$ cat config.mk
export PLATFORM = ihp-sg13g2
export DESIGN_NAME = lit_group
export DESIGN_NICKNAME = d
export VERILOG_FILES = /design/src/rtl/sat_pkg.sv /design/src/rtl/lit_slot.sv /design/src/rtl/lit_group.sv
export SDC_FILE = /design/constraint.sdc
export NUM_CORES = 1
export LEC_CHECK = 0
export BUFFER_PORTS_ARGS = -buffer_cell sg13g2_buf_2
export CAP_MARGIN = 10
export CORE_ASPECT_RATIO = 0.7
export CORE_MARGIN = 20
export CORE_UTILIZATION = 40
export DETAILED_ROUTE_END_ITERATION = 10
export PLACE_DENSITY = 0.75
export SYNTH_ARGS = -nofsm -noshare
export SYNTH_HDL_FRONTEND = slang
export SYNTH_SLANG_ARGS = --single-unit
$ cat constraint.sdc
create_clock -name clk -period 2.09 [get_ports clk]
set_input_delay 0.5225 -clock clk [delete_from_list [all_inputs] [get_ports clk]]
set_output_delay 0.5225 -clock clk [all_outputs]
set_load 0.01 [all_outputs]
$ cat src/rtl/sat_pkg.sv
// Shared encodings and helpers for the SAT engine clause array.
// Literal codes, variable value codes, the implied-flag bit position
// and a saturating adder used by the free-literal-count chain.
package sat_pkg;

   localparam logic [1:0] LIT_NONE  = 2'b00;
   localparam logic [1:0] LIT_POS   = 2'b01;
   localparam logic [1:0] LIT_NEG   = 2'b10;

   localparam logic [1:0] VAL_FREE  = 2'b00;
   localparam logic [1:0] VAL_TRUE  = 2'b01;
   localparam logic [1:0] VAL_FALSE = 2'b10;

   localparam int IMP_BIT = 2;

   // a + b clipped to 2^width-1 (width < 32)
   function automatic int unsigned sat_add(input int unsigned a,
                                           input int unsigned b,
                                           input int unsigned width);
      int unsigned sum;
      int unsigned lim;
      sum = a + b;
      lim = (32'd1 << width) - 32'd1;
      return (sum > lim) ? lim : sum;
   endfunction

endpackage

$ cat src/rtl/lit_slot.sv
// One literal slot: stored literal register, literal/value decode and implication override.
// Ports: clk/rst, wr/clr/lit_wr (slot load), val_in/val_out (3-bit variable value),
//        imp_sel (override this slot), lit (stored code), free/sat/fls decode flags.
module lit_slot
   import sat_pkg::*;
(
   input  logic       clk,
   input  logic       rst,
   input  logic       wr,
   input  logic       clr,
   input  logic [1:0] lit_wr,
   input  logic [2:0] val_in,
   input  logic       imp_sel,
   output logic [1:0] lit,
   output logic       free,
   output logic       sat,
   output logic       fls,
   output logic [2:0] val_out
);

   logic [1:0] lit_q;
   logic       pos;
   logic       neg;
   logic [1:0] v;

   always_ff @(posedge clk or negedge rst) begin
      if (!rst)
         lit_q <= LIT_NONE;
      else if (clr)
         lit_q <= LIT_NONE;
      else if (wr)
         lit_q <= (lit_wr == 2'b11) ? LIT_NONE : lit_wr;
   end

   assign lit  = lit_q;
   assign pos  = (lit_q == LIT_POS);
   assign neg  = (lit_q == LIT_NEG);
   assign v    = val_in[1:0];

   // value code 11 counts as unassigned
   assign free = (pos | neg) && ((v == VAL_FREE) || (v == 2'b11));
   assign sat  = (pos && (v == VAL_TRUE))  || (neg && (v == VAL_FALSE));
   assign fls  = (pos && (v == VAL_FALSE)) || (neg && (v == VAL_TRUE));

   // imp_sel is only raised on a free slot, so lit_q is POS or NEG here and
   // doubles as the value that satisfies the literal
   assign val_out = imp_sel ? {1'b1, lit_q} : val_in;

endmodule

$ cat src/rtl/lit_group.sv
// Literal group: NUM_LITS slots of a clause segment, free-count chain, unit implication, status.
// Ports: clk/rst; var_value_i/o (3 bits per slot); wr_i/wr_idx_i/lit_wr_i/clr_i slot load; lit_o;
//        freelitcnt_pre/next chain; imp_drv_i, cclause_drv_i; cclause_o, clausesat_o, valid_o.
// Optional macro LIT_GROUP_ACT_EN adds ACT_W, act_clr_i and act_o (saturating conflict activity).
module lit_group
   import sat_pkg::*;
#(
   parameter  int NUM_LITS = 8,
   parameter  int CNT_W    = 2,
`ifdef LIT_GROUP_ACT_EN
   parameter  int ACT_W    = 8,
`endif
   localparam int IDX_W    = (NUM_LITS > 1) ? $clog2(NUM_LITS) : 1
)(
   input  logic                  clk,
   input  logic                  rst,
   input  logic [3*NUM_LITS-1:0] var_value_i,
   output logic [3*NUM_LITS-1:0] var_value_o,
   input  logic                  wr_i,
   input  logic [IDX_W-1:0]      wr_idx_i,
   input  logic [1:0]            lit_wr_i,
   input  logic                  clr_i,
   output logic [2*NUM_LITS-1:0] lit_o,
   input  logic [CNT_W-1:0]      freelitcnt_pre,
   output logic [CNT_W-1:0]      freelitcnt_next,
   input  logic                  imp_drv_i,
   input  logic                  cclause_drv_i,
   output logic                  cclause_o,
   output logic                  clausesat_o,
   output logic                  valid_o
`ifdef LIT_GROUP_ACT_EN
   ,
   input  logic                  act_clr_i,
   output logic [ACT_W-1:0]      act_o
`endif
);

   localparam int LC_W = $clog2(NUM_LITS + 1);

   logic [NUM_LITS-1:0] free;
   logic [NUM_LITS-1:0] sat;
   logic [NUM_LITS-1:0] fls;
   logic [NUM_LITS-1:0] implied;
   logic [NUM_LITS-1:0] imp_sel;
   logic [LC_W-1:0]     local_cnt;
   logic                wr_ok;
   logic                accepted;
   logic                cc_cond;
   logic                found;
   logic                init_q;
   logic                valid_q;
   logic                clausesat_q;
   logic                cclause_q;

   // out-of-range indices are dropped and do not disturb valid_o
   assign wr_ok    = wr_i && (32'(wr_idx_i) < NUM_LITS);
   assign accepted = clr_i | wr_ok;

   for (genvar i = 0; i < NUM_LITS; i++) begin : g_slot
      assign implied[i] = var_value_i[3*i+IMP_BIT];
      lit_slot u_slot (
         .clk     (clk),
         .rst     (rst),
         .wr      (wr_ok && (wr_idx_i == IDX_W'(i))),
         .clr     (clr_i),
         .lit_wr  (lit_wr_i),
         .val_in  (var_value_i[3*i +: 3]),
         .imp_sel (imp_sel[i]),
         .lit     (lit_o[2*i +: 2]),
         .free    (free[i]),
         .sat     (sat[i]),
         .fls     (fls[i]),
         .val_out (var_value_o[3*i +: 3])
      );
   end

   // lowest-index free slot receives the implication; local free count
   always_comb begin
      imp_sel   = '0;
      found     = 1'b0;
      local_cnt = '0;
      for (int i = 0; i < NUM_LITS; i++) begin
         local_cnt = local_cnt + LC_W'(free[i]);
         if (imp_drv_i && free[i] && !found) begin
            imp_sel[i] = 1'b1;
            found      = 1'b1;
         end
      end
   end

   assign freelitcnt_next = CNT_W'(sat_add(32'(freelitcnt_pre), 32'(local_cnt), CNT_W));

   assign cc_cond = cclause_drv_i && |(fls & implied);

   // status samples the pre-write slots; valid_o needs one quiet edge after
   // the reset-release edge (init_q) or after any accepted slot change
   always_ff @(posedge clk or negedge rst) begin
      if (!rst) begin
         init_q      <= 1'b0;
         valid_q     <= 1'b0;
         clausesat_q <= 1'b0;
         cclause_q   <= 1'b0;
      end else begin
         init_q      <= 1'b1;
         valid_q     <= init_q && !accepted;
         clausesat_q <= |sat;
         cclause_q   <= cc_cond;
      end
   end

   assign valid_o     = valid_q;
   assign clausesat_o = clausesat_q;
   assign cclause_o   = cclause_q;

`ifdef LIT_GROUP_ACT_EN
   logic [ACT_W-1:0] act_q;

   always_ff @(posedge clk or negedge rst) begin
      if (!rst)
         act_q <= '0;
      else if (act_clr_i)
         act_q <= '0;
      else if (cc_cond && !(&act_q))
         act_q <= act_q + 1'b1;
   end

   assign act_o = act_q;
`endif

endmodule

==> results of run 1 <==
final timing paths:
kind | startpoint | endpoint | slack (ns) | cells past startpoint
worst max register to register | g_slot[2].u_slot.lit[1] | cclause_o | 1.03 | 7
max in group asynchronous | rst | g_slot[7].u_slot.lit[1] | 1.23 | 2
worst min register to register | init_q | valid_o | 0.26 | 2
min in group asynchronous | rst | g_slot[0].u_slot.lit[1] | 0.56 | 1
worst max-delay path | var_value_i[7] | freelitcnt_next[0] | -0.21 | 10
worst min-delay path | init_q | valid_o | 0.26 | 2
power groups by stage:
stage	clock, mW	sequential [mW]	combinational, mW
2_1_floorplan	0	0.535	0.0903
3_3_place_gp	0	0.534	0.188
3_5_place_dp	0	0.534	0.193
4_1_cts	0.172	0.528	0.224
5_1_grt	0.185	0.528	0.252
6_report	0.170	0.528	0.234
cell usage in the layout (no fill, tap or decap), types with 4 or more instances in the layout:
| cell | count |
|---|---|
| nor3_1 | 8 |
| a21o_1 | 6 |
| o21ai_1 | 22 |
| or2_1 | 6 |
| buf_16 | 4 |
| nand2b_1 | 11 |
| a21oi_1 | 4 |
| nand3_1 | 8 |
| xnor2_1 | 13 |
| nand2_2 | 6 |
| nor2b_1 | 33 |
| and2_1 | 7 |
| buf_4 | 6 |
| buf_1 | 79 |
| xor2_1 | 5 |
| nand4_1 | 8 |
| mux2_1 | 17 |
| nand2_1 | 21 |
| nor2_1 | 16 |
| a22oi_1 | 23 |
| a221oi_1 | 4 |
| inv_1 | 19 |
| buf_2 | 86 |
| dfrbpq_1 | 18 |
cell families after synthesis:
group / Yosys count / share of synthesized area (%)
mux: 18 / 9.12
other cells: 1 / 0.201
flops: 20 / 27.2
xor+xnor: 18 / 7.25
compound gates: 60 / 17.5
simple gates: 142 / 35.5
buf+inv: 21 / 3.27
registers in the layout, summed over array words and instances, names as in the netlist:
register           count
init_q                 1
cclause_o              1
clausesat_o            1
g_slot.u_slot.lit     16
valid_o                1
routing by layer:
layer | vias up | part of all wire (%) | GRT usage [%]
Metal5 | - | 0 | 0
Metal4 | 0 | 3.8 | 0
Metal3 | 81 | 48 | 14.1
Metal2 | 1187 | 48 | 19.3
Metal1 | 1354 | - | -
final cells by class:
class,count,share of cell area (%)
Sequential cell,20,18.4
Multi-Input combinational cell,238,47.8
Tie cell,1,0.136
Timing Repair Buffer,173,30.3
Clock buffer,5,1.36
Inverter,19,1.94
through the flow:
| stage | util [%] | hold WS (ns) | setup slack, ns | area, µm² | power [mW] |
|---|---|---|---|---|---|
| final | 62.4 | 0.259 | -0.212 | 5340 | 0.931 |
| after global routing | 62.4 | 0.282 | -0.266 | 5340 | 0.965 |
| after CTS | 61.8 | 0.261 | -0.167 | 5290 | 0.924 |
| after detailed placement | 55.6 | 0.248 | -0.289 | 4760 | 0.727 |
| after global placement | 55.6 | 0.247 | -0.205 | 4760 | 0.722 |
| after floorplan | - | 0.238 | -0.0281 | 3600 | 0.625 |
repair_timing:
action / 4_1_cts / 5_1_grt
pin swaps: 22 / 18
resized for setup: 18 / 17
setup endpoints to repair: 14 / 20
endpoints found under the hold margin: 0 / 0
setup buffers: 35 / 6
worst max-delay path, stage by stage:
cell and delay, ns:
buf_16 0.06, xnor2_1 0.10, a221oi_1 0.22, or3_2 0.21, and3_2 0.18, nor2_2 0.05, a21o_1 0.12, a221oi_1 0.15
o21ai_1 0.07, buf_2 0.09
==> metrics.txt, run 1 <==
first-pass GRT wire length=17,200 µm; hpwl dp=9220 µm; die area=0.0183 mm²; Final Hold Vio Count=0; Ant. Diodes=0; Layout fillers=474; top cells by count, synth=36 x nor2b_1, 27 x nand2_1, 23 x a22oi_1, 22 x o21ai_1, 20 x dfrbpq_1; switch share=21.2%; Initial Util=42.1%; DRT Metal2 WL=5430 µm; first drt pass iteration count=4; combinational share of power=25.1%; via count=2,622; pins over their slew limit=0; CTS buffer count=5; Die X=153 µm; final cell count without fillers=456; critical path arrival=1.78 ns; Final WS setup=-0.212 ns; TritonCTS clock tree=done; largest net degree at the start of global routing=9; All-Layer GR Usage=8.17%; Internal=0.734 mW; fmax=434 MHz; clock-pin slew on the worst setup and hold paths=0.04 ns; drt initial violations=138; Flop pwr share=56.7%; syn nets=317; synth top area cells=dfrbpq_1 27%, nor2b_1 9.1%, mux2_1 8.6%; area occupied by registers=983 µm²; critical path endpoint category=output port; area of the multi-input gates=0.00255 mm²; status=complete, but fails checks; max_cap viols=0; setup TNS=-1.42 ns; chip height=119 µm; number of hold buffers added after CTS=0; IO Count=82; failing checks=negative setup slack; top-count cell post-synth=nor2b_1; Metal4 wire length=425 µm; clock latency on the worst-skew pair=0.18 ns; Metal3 wire length=5360 µm; Setup CP Type=input port to output port; initial antenna violation count=0; DR WL/cell=24.6 µm; crit path max fanout=5; Final GP Congestion=0.570; Worst IR Drop VDD=3810 µV; Post-Route WL=11,200 µm; RSZ-0062 raised after global routing=true; post-route clock period utilization=110%; ys flop type=dfrbpq_1; final antenna-violating net count=0; Setup-failing EPs final=11; Worst Hold Class=flop to flop; share of cells above drive strength 1=26.3%; Area growth syn-to-layout=48.2%; Power per Cell Area=174 mW/mm²; total grt overflow=0; Tap Cells=0; synthesized area per cell=12.9 µm²; root cell of the clock tree=buf_4; post-synthesis register bit count=20; Ys Warns=1; vias in the first global route=2,658; placed instance count=418; Core Region=0.00856 mm²; Setup Skew=0.00390 ns; min Tclk post-route=2.30 ns; Nets=495; CTS sink count=20; post-synth cell types=30; CP Launch Type=input port; drc violations=0; PortBufs=81; Synth area leader=dfrbpq_1; clock tree buffer depth=2; switching pwr=0.197 mW; top cell type's share of synthesized area=27.2%; row cnt=20; number of max-fanout violations in the final report=0; Max transition margin=76.8%; clock share of power=18.2%; Static Leakage=235 nW; sequential share of the synthesized area=27.2%; DR vias/cell=5.75; actual slew at the worst max-slew pin=0.581 ns; post-synthesis instance total=280; Worst Path Required=1.57 ns; CTS HTree Levels=2; area of the mapped netlist=0.00360 mm²
Power figures use the tool's default switching activity.
==> inputs of run 2 (changes only) <==
--- a/config.mk
+++ b/config.mk
@@ -12,6 +12,7 @@
 export CORE_UTILIZATION = 40
 export DETAILED_ROUTE_END_ITERATION = 10
 export PLACE_DENSITY = 0.75
+export RECOVER_POWER = 100
 export SYNTH_ARGS = -nofsm -noshare
 export SYNTH_HDL_FRONTEND = slang
 export SYNTH_SLANG_ARGS = --single-unit
==> run 2 against run 1 <==
  * The flow still finishes with violations (negative setup slack)
  * Register-to-register slack about the same
  * Setup slack got worse by 0.0084 ns
  * Combinational power decreased by 2%
  * Final cell count stayed put
  * Clock-buffer cell count unchanged
  * Sequential cell count did not move
  * Critical path depth is the same
  * Total power shrank 0.37%
  * Cell area shrank 1.0%
  * Critical endpoint unchanged
  * Largest power group unchanged
==> metrics.txt, run 2 (synthesis results as in run 1) <==
via count=2,649 (+1.0%); Static Leakage=235 nW (about the same); Worst Hold Class=flop to flop; commonest non-fill, non-tap cells in the layout=106 x buf_1, 59 x buf_2, 34 x nor2b_1; Worst Path Required=1.57 ns (about the same); post-route clock period utilization=111% (+0.40 points); max reg flops=16 (unchanged); clock latency on the worst-skew pair=0.18 ns (about the same); vias in the first global route=2,658 (unchanged); Final Util=61.7% (-0.64 points); Max transition margin=77.2% (+0.42 points); number of max-fanout violations in the final report=0 (unchanged); most common cell after layout, fill and taps aside=buf_1; Post-Route WL=11,300 µm (+0.41%); DR vias/cell=5.81 (+1.0%); DR WL/cell=24.7 µm (+0.41%); max_cap viols=0 (unchanged); clock tree buffer depth=2 (unchanged); CTS HTree Levels=2 (unchanged); Nets=495 (unchanged); final antenna-violating net count=0 (unchanged); reg2reg path depth=7 (unchanged); pins over their slew limit=0 (unchanged); Die X=153 µm (unchanged); Final WS setup=-0.220 ns (-0.00839 ns); Setup CP Type=input port to output port; actual slew at the worst max-slew pin=0.571 ns (-0.0105 ns); clock-pin slew on the worst setup and hold paths=0.04 ns (about the same); Setup-failing EPs final=11 (unchanged); CP Launch Type=input port; Power per Cell Area=176 mW/mm² (+0.65%); first drt pass iteration count=4 (unchanged); Core Region=0.00856 mm² (unchanged); Metal4 wire length=416 µm (-2.1%); number of hold buffers added after CTS=0 (unchanged); crit path max fanout=5 (unchanged); Initial Util=42.1% (unchanged); die area=0.0183 mm² (unchanged); PortBufs=81 (unchanged); DRT Metal2 WL=5460 µm (+0.53%); Final GP Congestion=0.570 (unchanged); Metal3 wire length=5380 µm (+0.50%); r2r setup slk=1.03 ns (about the same); min Tclk post-route=2.31 ns (+0.00839 ns); fmax=433 MHz (-0.36%); total grt overflow=0 (unchanged); Final Hold Vio Count=0 (unchanged); TritonCTS clock tree=done; initial antenna violation count=0 (unchanged); CTS buffer count=5 (unchanged); critical path arrival=1.79 ns (about the same); Tap Cells=0 (unchanged); first-pass GRT wire length=17,200 µm (unchanged); CTS sink count=20 (unchanged); Area growth syn-to-layout=46.7%; share of cells above drive strength 1=20.0% (-6.4 points); hpwl dp=9220 µm (unchanged); failing checks=negative setup slack; drc violations=0 (unchanged); hold path depth=2 (unchanged); IO Count=82 (unchanged); root cell of the clock tree=buf_4; status=complete, but fails checks; row cnt=20 (unchanged); Worst IR Drop VDD=3930 µV (+3.3%); drt initial violations=141 (+2.2%); critical path endpoint category=output port; chip height=119 µm (unchanged); RSZ-0062 raised after global routing=true; Ant. Diodes=0 (unchanged); Setup Skew=0.00387 ns (-0.0000210 ns); largest net degree at the start of global routing=9 (unchanged); All-Layer GR Usage=8.17% (unchanged); hold_ws=0.259 ns (+0.000317 ns)
-- run 2: changes by cell type in the layout (fill, tap and decap cells not counted) --
cell and delta:
buf_1 +27, buf_2 -27, nor2b_1 +1, nor2b_2 -1, or3_1 +1, or3_2 -1
-- run 2: final cells by class --
| cell class | instances | area, µm² |
|---|---|---|
| clock buffers | 5 | 72.6 |
| multi-input cells | 238 | 2550 |
| tie cells | 1 | 7.26 |
| repair buffers | 173 | 1570 |
| inverters | 19 | 103 |
| fillers | 488 | 3280 |
| flip-flops and latches | 20 | 983 |
-- run 2: repair_timing --
action                                  4_1_cts  5_1_grt
resized for setup                            18       17
pin swaps                                    22       18
endpoints found under the setup margin       14       20
setup buffers                                35        6
-- run 2: worst paths after layout --
| kind | from | endpoint |
|---|---|---|
| setup / recovery | var_value_i[7] | freelitcnt_next[0] |
| hold / removal | init_q | valid_o |
| setup reg to reg | g_slot[2].u_slot.lit[1] | cclause_o |
| hold reg to reg | init_q | valid_o |
| max in group asynchronous | rst | g_slot[7].u_slot.lit[1] |
| min in group asynchronous | rst | g_slot[0].u_slot.lit[0] |
-- run 2: worst max-delay path, cell delays in order --
cell and delay, ns:
buf_16 0.06, xnor2_1 0.10, a221oi_1 0.23, or3_2 0.21, and3_2 0.18, nor2_2 0.05
a21o_1 0.12, a221oi_1 0.15, o21ai_1 0.07, buf_2 0.09
-- run 2: per-layer routing --
| layer | track usage (%) | share of wire [%] | up-vias |
|---|---|---|---|
| Metal4 | 0 | 3.7 | 0 |
| Metal1 | - | - | 1354 |
| Metal3 | 14.1 | 48 | 82 |
| Metal2 | 19.3 | 48 | 1213 |
| Metal5 | 0 | 0 | - |
-- run 2: metrics by stage --
step / setup WS, ns / power (mW) / std cells / TNS (ns) / cell area [µm²]
6_report: -0.220 / 0.928 / 456 / -1.43 / 5290
3_3_place_gp: -0.205 / 0.722 / 418 / -1.55 / 4760
5_1_grt: -0.266 / 0.961 / 456 / -2.12 / 5290
3_5_place_dp: -0.289 / 0.727 / 418 / -1.90 / 4760
2_1_floorplan: -0.0281 / 0.625 / 280 / -0.0284 / 3600
4_1_cts: -0.167 / 0.924 / 458 / -0.810 / 5290
-- run 2: report_power, final --
group	internal, mW	switching [mW]
clock network	0.0879	0.0819
registers	0.524	0.00350
logic	0.118	0.112
total	0.731	0.197
==> inputs of run 3 (changes only) <==
--- a/config.mk
+++ b/config.mk
@@ -5,14 +5,16 @@
 export SDC_FILE = /design/constraint.sdc
 export NUM_CORES = 1
 export LEC_CHECK = 0
+export ABC_AREA = 1
 export BUFFER_PORTS_ARGS = -buffer_cell sg13g2_buf_2
 export CAP_MARGIN = 10
 export CORE_ASPECT_RATIO = 0.7
 export CORE_MARGIN = 20
 export CORE_UTILIZATION = 40
 export DETAILED_ROUTE_END_ITERATION = 10
-export PLACE_DENSITY = 0.75
+export PLACE_DENSITY = 0.76
 export RECOVER_POWER = 100
+export SKIP_LAST_GASP = 1
 export SYNTH_ARGS = -nofsm -noshare
 export SYNTH_HDL_FRONTEND = slang
 export SYNTH_SLANG_ARGS = --single-unit
==> run 3 against run 2 <==
  * The flow still finishes with violations (negative setup slack)
  * Global-route usage decreased by 0.66 points
  * Critical path depth grew 5
  * Register-to-register slack improved by 0.09 ns
  * Area after synthesis shrank 6.3%
  * Fmax shrank 6.6%
  * Critical path type unchanged
  * Largest cell class unchanged
==> metrics.txt, run 3 <==
largest net degree at the start of global routing=9 (unchanged); CP endpoint=freelitcnt_next[0]; initial antenna violation count=0 (unchanged); max_cap viols=0 (unchanged); fmax=404 MHz (-6.6%); hpwl dp=8250 µm (-11%); post-synthesis register bit count=20 (unchanged); Final Hold Vio Count=0 (unchanged); Place WS=-0.359 ns (-0.0705 ns); Final WS setup=-0.384 ns (-0.164 ns); r2r startpoint=g_slot[0].u_slot.lit[1]; r2r setup slk=1.12 ns (+0.09 ns); total grt overflow=0 (unchanged); final cell count without fillers=445 (-2.4%); RSZ-0062 raised after global routing=true; Final GP Congestion=0.546 (-4.2%); commonest non-fill, non-tap cells in the layout=76 x buf_1, 67 x nand2_1, 60 x buf_2; TritonCTS clock tree=done; via count=2,370 (-11%); CTS sink count=20 (unchanged); synth top area cells=dfrbpq_1 29%, nand2_1 15%, o21ai_1 9.4%; Tap Cells=0 (unchanged); Die X=150 µm (-2.4%); min Tclk post-route=2.47 ns (+0.164 ns); clock latency on the worst-skew pair=0.19 ns (about the same); r2r endpoint=cclause_o; syn nets=339 (+6.9%); setup TNS=-1.64 ns (-0.211 ns); max reg flops=16 (unchanged); top-count cell post-synth=nand2_1; Area growth syn-to-layout=37.8%; placed instance count=433 (+3.6%); post-synthesis instance total=302 (+7.9%); Worst IR Drop VDD=4040 µV (+2.7%); Worst Path Required=1.57 ns (about the same); drc violations=0 (unchanged); IO Count=82 (unchanged); Ant. Diodes=0 (unchanged); crit path max fanout=4 (-1); Ys Warns=1 (unchanged); top cell type's share of synthesized area=29.0% (+1.8 points); vias in the first global route=2,413 (-9.2%); failing checks=negative setup slack; clock-pin slew on the worst setup and hold paths=0.04 ns (about the same); reg2reg path depth=8 (+1); Static Leakage=213 nW (-9.3%); die area=0.0175 mm² (-4.5%); Setup Skew=0.00182 ns (-0.00206 ns); root cell of the clock tree=buf_4; drt initial violations=123 (-13%); DR vias/cell=5.33 (-8.3%); number of hold buffers added after CTS=0 (unchanged); chip height=117 µm (-2.1%); DR WL/cell=21.5 µm (-13%); area of the mapped netlist=0.00337 mm² (-6.3%); Power per Cell Area=233 mW/mm² (+33%); All-Layer GR Usage=7.51% (-0.66 points); CP Launch Type=input port; PortBufs=81 (unchanged); critical path endpoint category=output port; share of cells above drive strength 1=20.9% (+0.94 points); final antenna-violating net count=0 (unchanged); first-pass GRT wire length=14,900 µm (-13%); number of max-fanout violations in the final report=0 (unchanged); clock tree buffer depth=2 (unchanged); Setup CP Type=input port to output port; critical path startpoint=var_value_i[0]; pins over their slew limit=0 (unchanged); synthesized area per cell=11.2 µm² (-13%); critical path arrival=1.95 ns (+0.16 ns); status=complete, but fails checks; area of the multi-input gates=0.00221 mm² (-13%); Worst Hold Class=flop to flop; ys flop type=dfrbpq_1; top cells by count, synth=70 x nand2_1, 38 x inv_1, 35 x o21ai_1, 30 x nand3_1, 28 x nor2_1; Post-Route WL=9590 µm (-15%); CTS buffer count=5 (unchanged); hold_ws=0.272 ns (+0.0135 ns); Core Region=0.00786 mm² (-8.2%); Synth area leader=dfrbpq_1; Max transition margin=84.4% (+7.2 points); Tot Pwr=1.08 mW (+17%); most common cell after layout, fill and taps aside=buf_1; Setup-failing EPs final=11 (unchanged); post-route clock period utilization=118% (+7.8 points); Nets=484 (-2.2%); row cnt=19 (-5.0%); Layout fillers=504 (+3.3%); post-synth cell types=28 (-6.7%); actual slew at the worst max-slew pin=0.390 ns (-0.181 ns); CTS HTree Levels=2 (unchanged); first drt pass iteration count=4 (unchanged); Initial Util=42.9% (+0.86 points); area occupied by registers=980 µm² (-0.37%); sequential share of the synthesized area=29.0% (+1.8 points)
run 3: cell count changes in the layout (fill, tap and decap cells not counted), sizes merged, moves of 11 or more:
| cell | previous run | this run |
|---|---|---|
| a22oi | 23 | 3 |
| nor2 | 17 | 28 |
| nor2b | 36 | 18 |
| mux2 | 18 | 0 |
| buf | 178 | 143 |
| nand2 | 27 | 74 |
| nand3 | 8 | 30 |
| o21ai | 22 | 35 |
| inv | 19 | 39 |
run 3: power breakdown:
part	switching [mW]	internal, mW
sequential	0.0123	0.547
combinational	0.192	0.155
clock	0.0887	0.0880
total	0.293	0.791
run 3: how the worst min path moves through the flow:
stage,depth (start not counted),startpoint,to,slack (ns)
final,1,init_q,valid_o,0.27
after CTS,1,init_q,valid_o,0.27
after global routing,1,init_q,valid_o,0.29
after detailed placement,1,init_q,valid_o,0.26
after global placement,1,init_q,valid_o,0.26
after floorplan,1,init_q,valid_o,0.26
run 3: cell families after synthesis:
family                    after synthesis  share of synthesized area [%]
AOI/OAI and AO/OA                      47                           13.3
other                                   1                          0.215
xor gates and xnor gates                6                           2.58
buffers and inverters                  39                           6.34
and+or+nand+nor                       189                           48.5
DFF                                    20                           29.0
run 3: stage by stage:
step / util, % / instance area [µm²]
6_report: 59.2 / 4650
3_5_place_dp: 56.9 / 4480
5_1_grt: 59.2 / 4650
4_1_cts: 59.8 / 4700
3_3_place_gp: 56.9 / 4480
2_1_floorplan: - / 3370
run 3: worst max-delay path, stage by stage:
cell and delay (ns):
buf_16 0.06, xnor2_1 0.13, nand3_1 0.19, nand3_1 0.12
nand3_1 0.15, nand3_1 0.09, buf_1 0.09, nand3_1 0.09
nand3_1 0.08, nand3_1 0.12, nand2_1 0.06, nand2_1 0.05
nand2_1 0.04, nand3_1 0.08, buf_2 0.10
run 3: routing by layer:
layer | vias up | routed length, µm | global-route usage (%) | part of all wire, %
Metal1 | 1302 | - | - | -
Metal2 | 1027 | 5120 | 18.3 | 53
Metal3 | 41 | 4300 | 12.3 | 45
Metal4 | 0 | 166 | 0 | 1.7
Metal5 | - | 0 | 0 | 0
run 3: what timing repair did:
action / in CTS / in global routing
endpoints found under the setup margin: 12 / 21
setup buffers: 10 / 4
pin swaps: 2 / 6
gates resized for setup: 13 / 7
run 3: area by class of cell:
class | instances | area share [%]
Sequential cell | 20 | 21.1
Multi-Input combinational cell | 242 | 47.6
Inverter | 39 | 4.60
Clock buffer | 5 | 1.56
Timing Repair Buffer | 138 | 25.0
Tie cell | 1 | 0.156
